==> src/rtl/comma_aligner.sv <==
// Receive word aligner: hunts for K28.5 in either disparity, sets the 10-bit
// symbol boundary with HUNT/VERIFY/LOCKED hysteresis and strobes out aligned symbols.
module comma_aligner #(
    parameter int LOCK_COUNT   = 3,
    parameter int UNLOCK_COUNT = 4
) (
    input  logic       BitCLK,
    input  logic       Reset,
    input  logic       Serial,
    output logic [9:0] RxParallel_10,
    output logic       symbol_valid,
    output logic       aligned,
    output logic       comma_detected,
    output logic       realigned
);

    typedef enum logic [1:0] {
        ST_HUNT   = 2'd0,
        ST_VERIFY = 2'd1,
        ST_LOCKED = 2'd2
    } state_t;

    localparam logic [9:0] K28P5_RDN = 10'b0011111010;
    localparam logic [9:0] K28P5_RDP = 10'b1100000101;
    localparam logic [3:0] LOCK_TH   = 4'(LOCK_COUNT);
    localparam logic [3:0] UNLOCK_TH = 4'(UNLOCK_COUNT);

    logic [9:0] window_q, window_d;
    logic [3:0] bit_cnt_q, bit_cnt_d;
    logic [3:0] good_cnt_q, good_cnt_d;
    logic [3:0] bad_cnt_q, bad_cnt_d;
    state_t     state_q, state_d;
    logic [9:0] rx_q, rx_d;
    logic       valid_q, valid_d;
    logic       aligned_q, aligned_d;
    logic       comma_q, comma_d;
    logic       realigned_q, realigned_d;

    logic       is_comma;
    logic       on_boundary;
    logic       establish;
    logic [3:0] good_inc;
    logic [3:0] bad_inc;

    function automatic logic [3:0] sat_inc(input logic [3:0] v);
        return (v == 4'd15) ? v : v + 4'd1;
    endfunction

    always_comb begin
        is_comma    = (window_q == K28P5_RDN) || (window_q == K28P5_RDP);
        on_boundary = (state_q != ST_HUNT) && (bit_cnt_q == 4'd9);
        good_inc    = sat_inc(good_cnt_q);
        bad_inc     = sat_inc(bad_cnt_q);

        window_d    = {window_q[8:0], Serial};
        bit_cnt_d   = (bit_cnt_q == 4'd9) ? 4'd0 : bit_cnt_q + 4'd1;
        good_cnt_d  = good_cnt_q;
        bad_cnt_d   = bad_cnt_q;
        state_d     = state_q;
        realigned_d = 1'b0;
        establish   = 1'b0;

        case (state_q)
            ST_HUNT: begin
                if (is_comma) begin
                    establish = 1'b1;
                end
            end
            ST_VERIFY: begin
                if (is_comma) begin
                    if (on_boundary) begin
                        good_cnt_d = good_inc;
                        if (good_inc >= LOCK_TH) begin
                            state_d   = ST_LOCKED;
                            bad_cnt_d = 4'd0;
                        end
                    end else begin
                        establish = 1'b1;
                    end
                end
            end
            ST_LOCKED: begin
                // Stray commas only move the boundary once enough arrive in a row
                if (is_comma) begin
                    if (on_boundary) begin
                        bad_cnt_d = 4'd0;
                    end else if (bad_inc >= UNLOCK_TH) begin
                        establish = 1'b1;
                        bad_cnt_d = 4'd0;
                    end else begin
                        bad_cnt_d = bad_inc;
                    end
                end
            end
            default: state_d = ST_HUNT;
        endcase

        if (establish) begin
            bit_cnt_d   = 4'd0;
            good_cnt_d  = 4'd1;
            realigned_d = 1'b1;
            if (state_q == ST_LOCKED) begin
                state_d = ST_VERIFY;
            end else if (LOCK_COUNT == 1) begin
                state_d = ST_LOCKED;
            end else begin
                state_d = ST_VERIFY;
            end
        end

        // The comma that (re)establishes the boundary is itself emitted as a symbol
        valid_d   = on_boundary || establish;
        rx_d      = valid_d ? window_q : rx_q;
        aligned_d = (state_d == ST_LOCKED);
        comma_d   = is_comma;
    end

    always_ff @(posedge BitCLK or posedge Reset) begin
        if (Reset) begin
            window_q    <= '0;
            bit_cnt_q   <= '0;
            good_cnt_q  <= '0;
            bad_cnt_q   <= '0;
            state_q     <= ST_HUNT;
            rx_q        <= '0;
            valid_q     <= 1'b0;
            aligned_q   <= 1'b0;
            comma_q     <= 1'b0;
            realigned_q <= 1'b0;
        end else begin
            window_q    <= window_d;
            bit_cnt_q   <= bit_cnt_d;
            good_cnt_q  <= good_cnt_d;
            bad_cnt_q   <= bad_cnt_d;
            state_q     <= state_d;
            rx_q        <= rx_d;
            valid_q     <= valid_d;
            aligned_q   <= aligned_d;
            comma_q     <= comma_d;
            realigned_q <= realigned_d;
        end
    end

    assign RxParallel_10  = rx_q;
    assign symbol_valid   = valid_q;
    assign aligned        = aligned_q;
    assign comma_detected = comma_q;
    assign realigned      = realigned_q;

endmodule

==> config.mk <==
export PLATFORM = ihp-sg13g2
export DESIGN_NAME = comma_aligner
export DESIGN_NICKNAME = d
export VERILOG_FILES = /design/src/rtl/comma_aligner.sv
export SDC_FILE = /design/constraint.sdc
export NUM_CORES = 1
export LEC_CHECK = 0
export BUFFER_PORTS_ARGS = -buffer_cell sg13g2_buf_2
export CORE_MARGIN = 20
export CORE_UTILIZATION = 60
export CTS_CLUSTER_DIAMETER = 60
export DETAILED_ROUTE_END_ITERATION = 8
export GPL_TIMING_DRIVEN = 0
export PLACE_DENSITY_LB_ADDON = 0.15
export SYNTH_ARGS = -nofsm -noshare
export SYNTH_HDL_FRONTEND = slang
export SYNTH_SLANG_ARGS = --single-unit
==> constraint.sdc <==
create_clock -name BitCLK -period 3 [get_ports BitCLK]
set_input_delay 0.45 -clock BitCLK [delete_from_list [all_inputs] [get_ports BitCLK]]
set_output_delay 0.45 -clock BitCLK [all_outputs]
set_load 0.03 [all_outputs]
==> flow_summary_export.csv, run 1 <==
group,metric,value,unit
yosys,seq_area_frac_synth,0.636,
flow_run,cap_violations,0,
cts,cts-root-buf,"buf_2",
pwr,leakagePower,97.4,nW
die,die_h,107,um
timing,fin_ws,1.41,ns
timing,slew_violations,0,
cts,clk_pin_slew,0.06,ns
timing,worst_pin_slew,0.253,ns
worst_hold_path,min_from,"window_q[2]",
timing,final.setup_skew,0.0112,ns
timing,period_share,0.530,
setup_path,startpoint_type,"flop",
global_route,track_usage,0.0536,
outcome,outcome,"completed",
place,hpwl,2.93,mm
setup_path,crit_start,"window_q[4]",
global_route,grt_max_degree,9,
die,ios,17,
setup_path,crit_chain,"nor4_2 > nand3b_1 > o21ai_1 > buf_4 > buf_1 > buf_8 > buf_1 > a21oi_1 > a21o_1",
pwr,p_comb_frac,0.120,
pwr,powerDensity,336,nW/um^2
cts,numCtsBuffers,9,
yosys,synth_cell_types,26,
drt,first_pass_iters,4,
pwr,sw_frac_of_total,0.195,
cells_and_area,syn_to_final_growth,11.8,%
die,die_x,107,um
timing,rsz0062_at_grt,"no",
cells_and_area,fillCellCount,192,
setup_path,reg2reg_from,"window_q[4]",
drt,drt_wl_total,3.96,mm
cells_and_area,layout.nets,165,
pwr,net-switching-power,197,uW
yosys,synth_nets,129,
drt,final_antenna_net_count,0,
place,dp.cells,151,
timing,fanout_violations,0,
setup_path,crit_top_cell,"buf_1",
global_route,grt_first_pass_wirelength,6.44,mm
die,coreArea,4290,um^2
cts,cts_setup_buffers,0,
die,die-area,11500,um^2
timing,finalSetupViolations,0,
yosys,synthCells,126,
yosys,syn-cell-area,2700,um^2
place,place.gp.congestion,0.499,
drt,viasPerCell,6.27,
yosys,synth_ff_type,"dfrbpq_1",
timing,min_period,1.59,ns
cells_and_area,fin_area,3020,um^2
timing,slew_headroom,0.899,
timing,timing.hold.ws,0.235,ns
timing,clock.fmax,0.629,GHz
pwr,seq_power_share,0.713,
drt,wl_per_cell,24.0,um
cts,clockBufferDepth,2,
cells_and_area,drive_gt1_frac,0.188,
global_route,grt_pass1_vias,1044,
cts,htree_levels,3,
global_route,antenna_found_initial,0,
cts,ctsHoldBuffers,0,
global_route,grt_overflow,0,
place,portBuffers,16,
worst_hold_path,hold_class,"reg -> reg",
cells_and_area,fin_cells,165,
setup_path,cp_max_fo,8,
yosys,yosys_register_bits,35,
pwr,pwr-share-clk,0.168,
pwr,intPower,815,uW
setup_path,worstPathRequired,3.14,ns
cells_and_area,final_cell_mix,"35 x dfrbpq_1, 25 x buf_2, 14 x inv_1, 10 x mux2_1",
place,placed_area,2910,um^2
setup_path,slowest_delay,0.22,ns
setup_path,end_kind,"flop",
cts,cts.sinks,35,
cells_and_area,antenna_cells,0,
timing,finalHoldViolCount,0,
die,placementRows,17,
cts,cts_tree,"done",
setup_path,crit_arrival,1.73,ns
drt,vias,1035,
yosys,ys_warn_count,1,
die,taps,0,
place,pre_cts_slack,1.44,ns
yosys,synth_area_per_cell,21.4,um^2
timing,finalSetupTns,0,ns
cts,insertion_delay,0.24,ns
drt,drc,0,
setup_path,crit_type,"reg -> reg",
pwr,vdd_drop_max,0.00176,V
cts,ctsResizeCount,0,
cells_and_area,final_common_cell,"dfrbpq_1",
setup_path,slowest_stage,"dfrbpq_1",
drt,drt-initial-drc-count,76,
die,initial_core_util,0.629,
-- routing by layer --
layer	GRT usage	vias to the layer above	wire [um]
Metal1	-	540	-
Metal4	0	0	34
Metal3	0.0859	11	1810
Metal2	0.135	484	2120
Metal5	0	-	0
-- sequential cells by signal, indices dropped and copies added (netlist names), 2 cells and up --
register,cells
bad_cnt_q,2
RxParallel_10,10
good_cnt_q,4
bit_cnt_q,4
window_q,10
-- cell usage after synthesis (2+ instances only) --
library cell   n  area [um^2]
dfrbpq_1      35         1710
mux2_1        10          181
inv_1          9         49.0
nor2_1         9         65.3
a21oi_1        6         54.4
nor2b_1        6         54.4
o21ai_1        6         54.4
a21o_1         5         63.5
nand2_1        5         36.3
nand2b_1       5         45.4
a221oi_1       4         58.1
nand3_1        4         36.3
nand4_1        4         43.5
a22oi_1        2         21.7
buf_4          2         29.0
buf_8          2         47.2
nor3_1         2         18.1
or2_1          2         18.1
-- layout make-up --
type / instances / area [um^2] / share of cell area
inverter: 9 / 49.0 / 0.0162
multi-input combinational: 78 / 858 / 0.284
clock inverter: 5 / 27.2 / 0.00902
buffer: 4 / 76.2 / 0.0253
clock buffer: 9 / 81.6 / 0.0271
timing repair buffer: 25 / 210 / 0.0698
sequential: 35 / 1710 / 0.568
-- power groups by stage --
| stage | clock network (mW) | registers [mW] | logic [mW] |
|---|---|---|---|
| 2_1_floorplan | 0 | 0.749 | 0.0661 |
| 3_3_place_gp | 0 | 0.731 | 0.117 |
| 3_5_place_dp | 0 | 0.733 | 0.122 |
| 4_1_cts | 0.172 | 0.723 | 0.123 |
| 5_1_grt | 0.192 | 0.727 | 0.135 |
| 6_report | 0.170 | 0.722 | 0.121 |
-- worst max-delay path, delay by kind of cell, from the launching register on --
kind	cells	cell delay, ns
buf+inv	4	0.60
compound gates	3	0.40
simple gates	2	0.27
flops	1	0.22
-- per-stage QoR --
| step | util | power (mW) |
|---|---|---|
| after detailed placement | 0.678 | 0.855 |
| final | 0.704 | 1.01 |
| after global routing | 0.704 | 1.05 |
| after global placement | 0.663 | 0.848 |
| after CTS | 0.704 | 1.02 |
| after floorplan | - | 0.815 |
-- final timing paths --
path | depth (start not counted) | slack [ns] | end
min reg2reg | 0 | 0.23 | window_q[3]
max reg2reg | 9 | 1.41 | bad_cnt_q[0]
min in group asynchronous | 3 | 0.59 | window_q[8]
max in group asynchronous | 4 | 2.06 | RxParallel_10[4]
min | 0 | 0.23 | window_q[3]
max | 9 | 1.41 | bad_cnt_q[0]
-- cell families (layout without fill, tap and decap cells) --
family,count (synthesis),in the layout,synth area share
mux,10,10,0.0673
compound gates,23,23,0.0935
xor+xnor,1,1,0.00538
simple gates,44,44,0.152
flops,35,35,0.636
buf+inv,13,52,0.0464
Power figures use the tool's default switching activity.
==> run 2, diff against run 1 <==
Settings changed: CORE_UTILIZATION 60 to 50.
Clock period 3 ns to 1.4 ns, I/O delays scaled along.
==> run 2 against run 1 <==
Against the previous run: worst hold slack worse by 0.16 ns; clock-buffer cell count did not move; sequential share of layout area decreased by 1.5 points; via count is 3.5% higher; cell area up 3.1%; register-to-register slack got worse by 1.3 ns; first-iteration DRC count is 100% higher; sequential cell count is the same; global-route usage is 0.47 points lower; die area grew 12%.
==> flow_summary_export.csv, run 2 (synthesis gave the netlist of run 1 again) <==
group,metric,value,unit
outcome,outcome,"completed",
timing,rsz0062_at_grt,"no",
setup_path,reg2reg_slack,0.07,ns
cts,cts_tree,"done",
place,pre_cts_slack,-0.153,ns
drt,wl_per_cell,25.7,um
timing,slew_headroom,0.902,
drt,first_pass_iters,4,
pwr,leakagePower,136,nW
cts,cts-root-buf,"buf_4",
cts,htree_levels,3,
die,die-area,12900,um^2
setup_path,end_kind,"flop",
setup_path,crit_arrival,1.43,ns
cts,numCtsBuffers,9,
global_route,grt_pass1_vias,1042,
timing,min_period,1.33,ns
setup_path,endpoint,"bad_cnt_q[0]",
place,hpwl,3.08,mm
cts,clockBufferDepth,2,
cts,cts.sinks,35,
global_route,track_usage,0.0489,
place,portBuffers,16,
timing,finalSetupViolations,0,
cts,insertion_delay,0.22,ns
timing,worst_pin_slew,0.246,ns
setup_path,cp_max_fo,8,
drt,viasPerCell,6.45,
setup_path,reg2reg_from,"window_q[4]",
global_route,grt_first_pass_wirelength,6.52,mm
cells_and_area,final_cell_mix,"31 x dfrbpq_1, 17 x buf_2, 14 x inv_1, 12 x buf_4, 10 x mux2_1",
die,initial_core_util,0.543,
timing,clock.fmax,0.753,GHz
timing,slew_violations,0,
setup_path,rr_endpoint,"bad_cnt_q[0]",
die,coreArea,4960,um^2
pwr,powerDensity,736,nW/um^2
cells_and_area,final_common_cell,"dfrbpq_1",
cells_and_area,syn_to_final_growth,15.3,%
cells_and_area,layout.nets,166,
timing,finalHoldViolCount,0,
setup_path,crit_type,"reg -> reg",
die,taps,0,
timing,fin_ws,0.0711,ns
global_route,grt_max_degree,9,
timing,period_share,0.949,
setup_path,worstPathRequired,1.51,ns
timing,final.setup_skew,0.00554,ns
drt,vias,1071,
setup_path,startpoint_type,"flop",
drt,drt_wl_total,4.26,mm
global_route,grt_overflow,0,
die,placementRows,18,
timing,fanout_violations,0,
setup_path,crit_start,"window_q[4]",
die,ios,17,
pwr,vdd_drop_max,0.00370,V
timing,timing.hold.ws,0.0774,ns
die,die_x,113,um
drt,drc,0,
drt,drt-initial-drc-count,152,
die,die_h,113,um
timing,finalSetupTns,0,ns
cts,clk_pin_slew,0.04,ns
cells_and_area,drive_gt1_frac,0.235,
cells_and_area,antenna_cells,0,
drt,final_antenna_net_count,0,
worst_hold_path,hold_class,"in -> reg",
place,place.gp.congestion,0.464,
setup_path,r2r_cells,9,
global_route,antenna_found_initial,0,
cts,ctsHoldBuffers,0,
flow_run,cap_violations,0,
run 2: metal layers:
metal   global-route usage  vias to the layer above  wire length (um)
Metal5                   0                        -                 0
Metal4                   0                        0               136
Metal3              0.0695                       31              1700
Metal2               0.135                      495              2420
Metal1                   -                      545                 -
run 2: area by class of cell:
| cell class | count | area [um^2] |
|---|---|---|
| buffer | 4 | 76.2 |
| clock inverter | 5 | 27.2 |
| sequential | 35 | 1720 |
| clock buffer | 9 | 131 |
| inverter | 9 | 49.0 |
| multi-input combinational | 78 | 864 |
| fill | 235 | 1850 |
| timing repair buffer | 26 | 243 |
run 2: worst max-delay path: stages (launching register included):
cell	delay, ns
dfrbpq_2	0.20
nor4_2	0.14
nand3b_1	0.12
o21ai_1	0.18
buf_4	0.15
buf_8	0.08
buf_8	0.07
buf_4	0.10
a21oi_1	0.06
a21o_1	0.11
run 2: metrics by stage:
stage          cells  area, um^2   util  power (mW)
6_report         166        3110  0.627        2.29
5_1_grt          166        3110  0.627        2.39
4_1_cts          166        3090  0.622        2.31
3_5_place_dp     151        2910  0.586        1.83
3_3_place_gp     142        2840  0.573        1.82
2_1_floorplan    126        2700      -        1.75
run 2: repair_timing:
action,CTS,global route
pin swaps,1,3
cloned,0,0
resized for setup,5,6
setup buffers,1,0
setup endpoints to repair,9,11
run 2: where the power goes:
group	internal, mW	total, mW	switching [mW]
clock	0.246	0.477	0.232
sequential	1.50	1.56	0.0575
combinational	0.121	0.256	0.135
total	1.87	2.29	0.424
run 2: worst min path at each step:
stage / startpoint / end / slack (ns) / cells after the start
after floorplan: window_q[6] / window_q[7] / 0.21 / 0
after global placement: window_q[7] / window_q[8] / 0.22 / 0
after detailed placement: window_q[6] / window_q[7] / 0.23 / 0
after CTS: Serial / window_q[0] / 0.07 / 1
after global routing: Serial / window_q[0] / 0.05 / 1
final: Serial / window_q[0] / 0.08 / 1
==> run 3, diff against run 2 <==
Settings changed: CELL_PAD_IN_SITES_DETAIL_PLACEMENT set to 2, CELL_PAD_IN_SITES_GLOBAL_PLACEMENT set to 2, CORE_UTILIZATION 50 to 36.
==> run 3 against run 2 <==
Against the previous run: maximum frequency grew 1.3%; worst setup slack improved by 0.016 ns; first-iteration DRC count decreased by 68%; clock power about the same; cell area increased by 1.8%; critical path type unchanged.
==> flow_summary_export.csv, run 3 (synthesis gave the netlist of run 1 again) <==
group,metric,value,unit
pwr,vdd_drop_max,0.00424,V
setup_path,end_kind,"flop",
outcome,outcome,"completed",
drt,drc,0,
timing,final.setup_skew,0.00620,ns
cts,htree_levels,3,
place,placed_area,2910,um^2
die,taps,0,
setup_path,crit_type,"reg -> reg",
pwr,p_total,2.31,mW
timing,finalHoldViolCount,0,
die,ios,17,
cts,clockBufferDepth,2,
worst_hold_path,hold_depth,1,
cells_and_area,multi_input_area,869,um^2
global_route,track_usage,0.0473,
setup_path,worstPathRequired,1.50,ns
drt,final_antenna_net_count,0,
global_route,grt_first_pass_wirelength,8.08,mm
die,die_x,127,um
global_route,grt_pass1_vias,1174,
cells_and_area,fillCellCount,466,
drt,first_pass_iters,4,
cells_and_area,drive_gt1_frac,0.234,
pwr,leakagePower,263,nW
cts,cts.sinks,35,
worst_hold_path,hold_class,"in -> reg",
worst_hold_path,min_from,"Serial",
timing,slew_headroom,0.894,
timing,fanout_violations,0,
cells_and_area,fin_area,3170,um^2
cells_and_area,syn_to_final_growth,17.4,%
timing,finalSetupViolations,0,
cts,ctsHoldBuffers,0,
timing,slew_violations,0,
setup_path,reg2reg_from,"window_q[4]",
setup_path,reg2reg_slack,0.09,ns
drt,wl_per_cell,29.5,um
die,initial_core_util,0.376,
drt,drt_wl_total,5.05,mm
die,die_h,127,um
timing,min_period,1.31,ns
cells_and_area,utilization,0.441,
timing,period_share,0.937,
drt,vias,1046,
cells_and_area,antenna_cells,0,
place,portBuffers,16,
cts,insertion_delay,0.22,ns
setup_path,cp_max_fo,8,
setup_path,crit_arrival,1.42,ns
global_route,antenna_found_initial,0,
cells_and_area,final_common_cell,"dfrbpq_1",
cts,cts_tree,"done",
place,hpwl,3.68,mm
setup_path,startpoint_type,"flop",
die,coreArea,7190,um^2
die,placementRows,22,
cts,numCtsBuffers,9,
place,place.gp.congestion,0.483,
flow_run,cap_violations,0,
pwr,powerDensity,729,nW/um^2
cells_and_area,final_cell_mix,"31 x dfrbpq_1, 16 x buf_2, 14 x inv_1, 12 x buf_4, 12 x buf_1",
cells_and_area,regArea,1720,um^2
cts,clk_pin_slew,0.04,ns
setup_path,r2r_cells,8,
die,die-area,16000,um^2
worst_hold_path,worst_hold_path.endpoint,"window_q[0]",
cts,cts-root-buf,"buf_4",
global_route,grt_overflow,0,
drt,viasPerCell,6.12,
drt,drt-initial-drc-count,48,
global_route,grt_max_degree,9,
timing,clock.fmax,0.762,GHz
timing,worst_pin_slew,0.266,ns
setup_path,rr_endpoint,"RxParallel_10[4]",
cells_and_area,layout.nets,171,
==> run 3: critical path: stages, from the launching register on <==
cell and delay, ns:
dfrbpq_2 0.20, nor4_2 0.14, nand3b_1 0.11, o21ai_1 0.18
buf_1 0.11, a22oi_1 0.08, buf_4 0.12, buf_4 0.11
mux2_1 0.14
==> run 3: report_power, final <==
group	total, mW	internal (mW)	switching [mW]
clock network	0.480	0.246	0.233
logic	0.271	0.122	0.149
registers	1.56	1.50	0.0602
==> run 3: final cells by class <==
class,instances,share of cell area
plain buffers,4,0.0241
clock buffers,9,0.0412
clock inverters,5,0.00859
inverters,9,0.0155
multi-input cells,78,0.274
flip-flops and latches,35,0.544
repair buffers,31,0.0928
==> run 3: worst max path at each step <==
stage / depth (start not counted) / startpoint / end / slack (ns)
2_1_floorplan: 7 / window_q[4] / good_cnt_q[0] / 0.33
3_3_place_gp: 2 / Reset / RxParallel_10[8] / 0.09
3_5_place_dp: 9 / window_q[4] / bad_cnt_q[0] / -0.23
4_1_cts: 9 / window_q[4] / bad_cnt_q[0] / -0.006
5_1_grt: 8 / window_q[4] / RxParallel_10[4] / -0.004
6_report: 8 / window_q[4] / RxParallel_10[4] / 0.09
==> run 3: metrics by stage <==
stage | setup TNS (ns) | std cells | hold slack, ns | worst slack, ns
after floorplan | 0 | 126 | 0.208 | 0.333
after global placement | 0 | 142 | 0.225 | 0.0865
after detailed placement | -1.20 | 151 | 0.230 | -0.228
after CTS | -0.00609 | 166 | 0.0682 | -0.00609
after global routing | -0.00825 | 171 | 0.0500 | -0.00436
final | 0 | 171 | 0.0749 | 0.0876
==> run 3: what timing repair did <==
action / 4_1_cts / 5_1_grt
endpoints found under the setup margin: 20 / 15
setup buffers: 1 / 5
pin swaps: 1 / 3
resized for setup: 6 / 8
==> run 3: routing by layer <==
| layer | wire length [um] | track usage |
|---|---|---|
| Metal2 | 2900 | 0.123 |
| Metal3 | 2140 | 0.0725 |
| Metal4 | 3 | 0 |
| Metal5 | 0 | 0 |
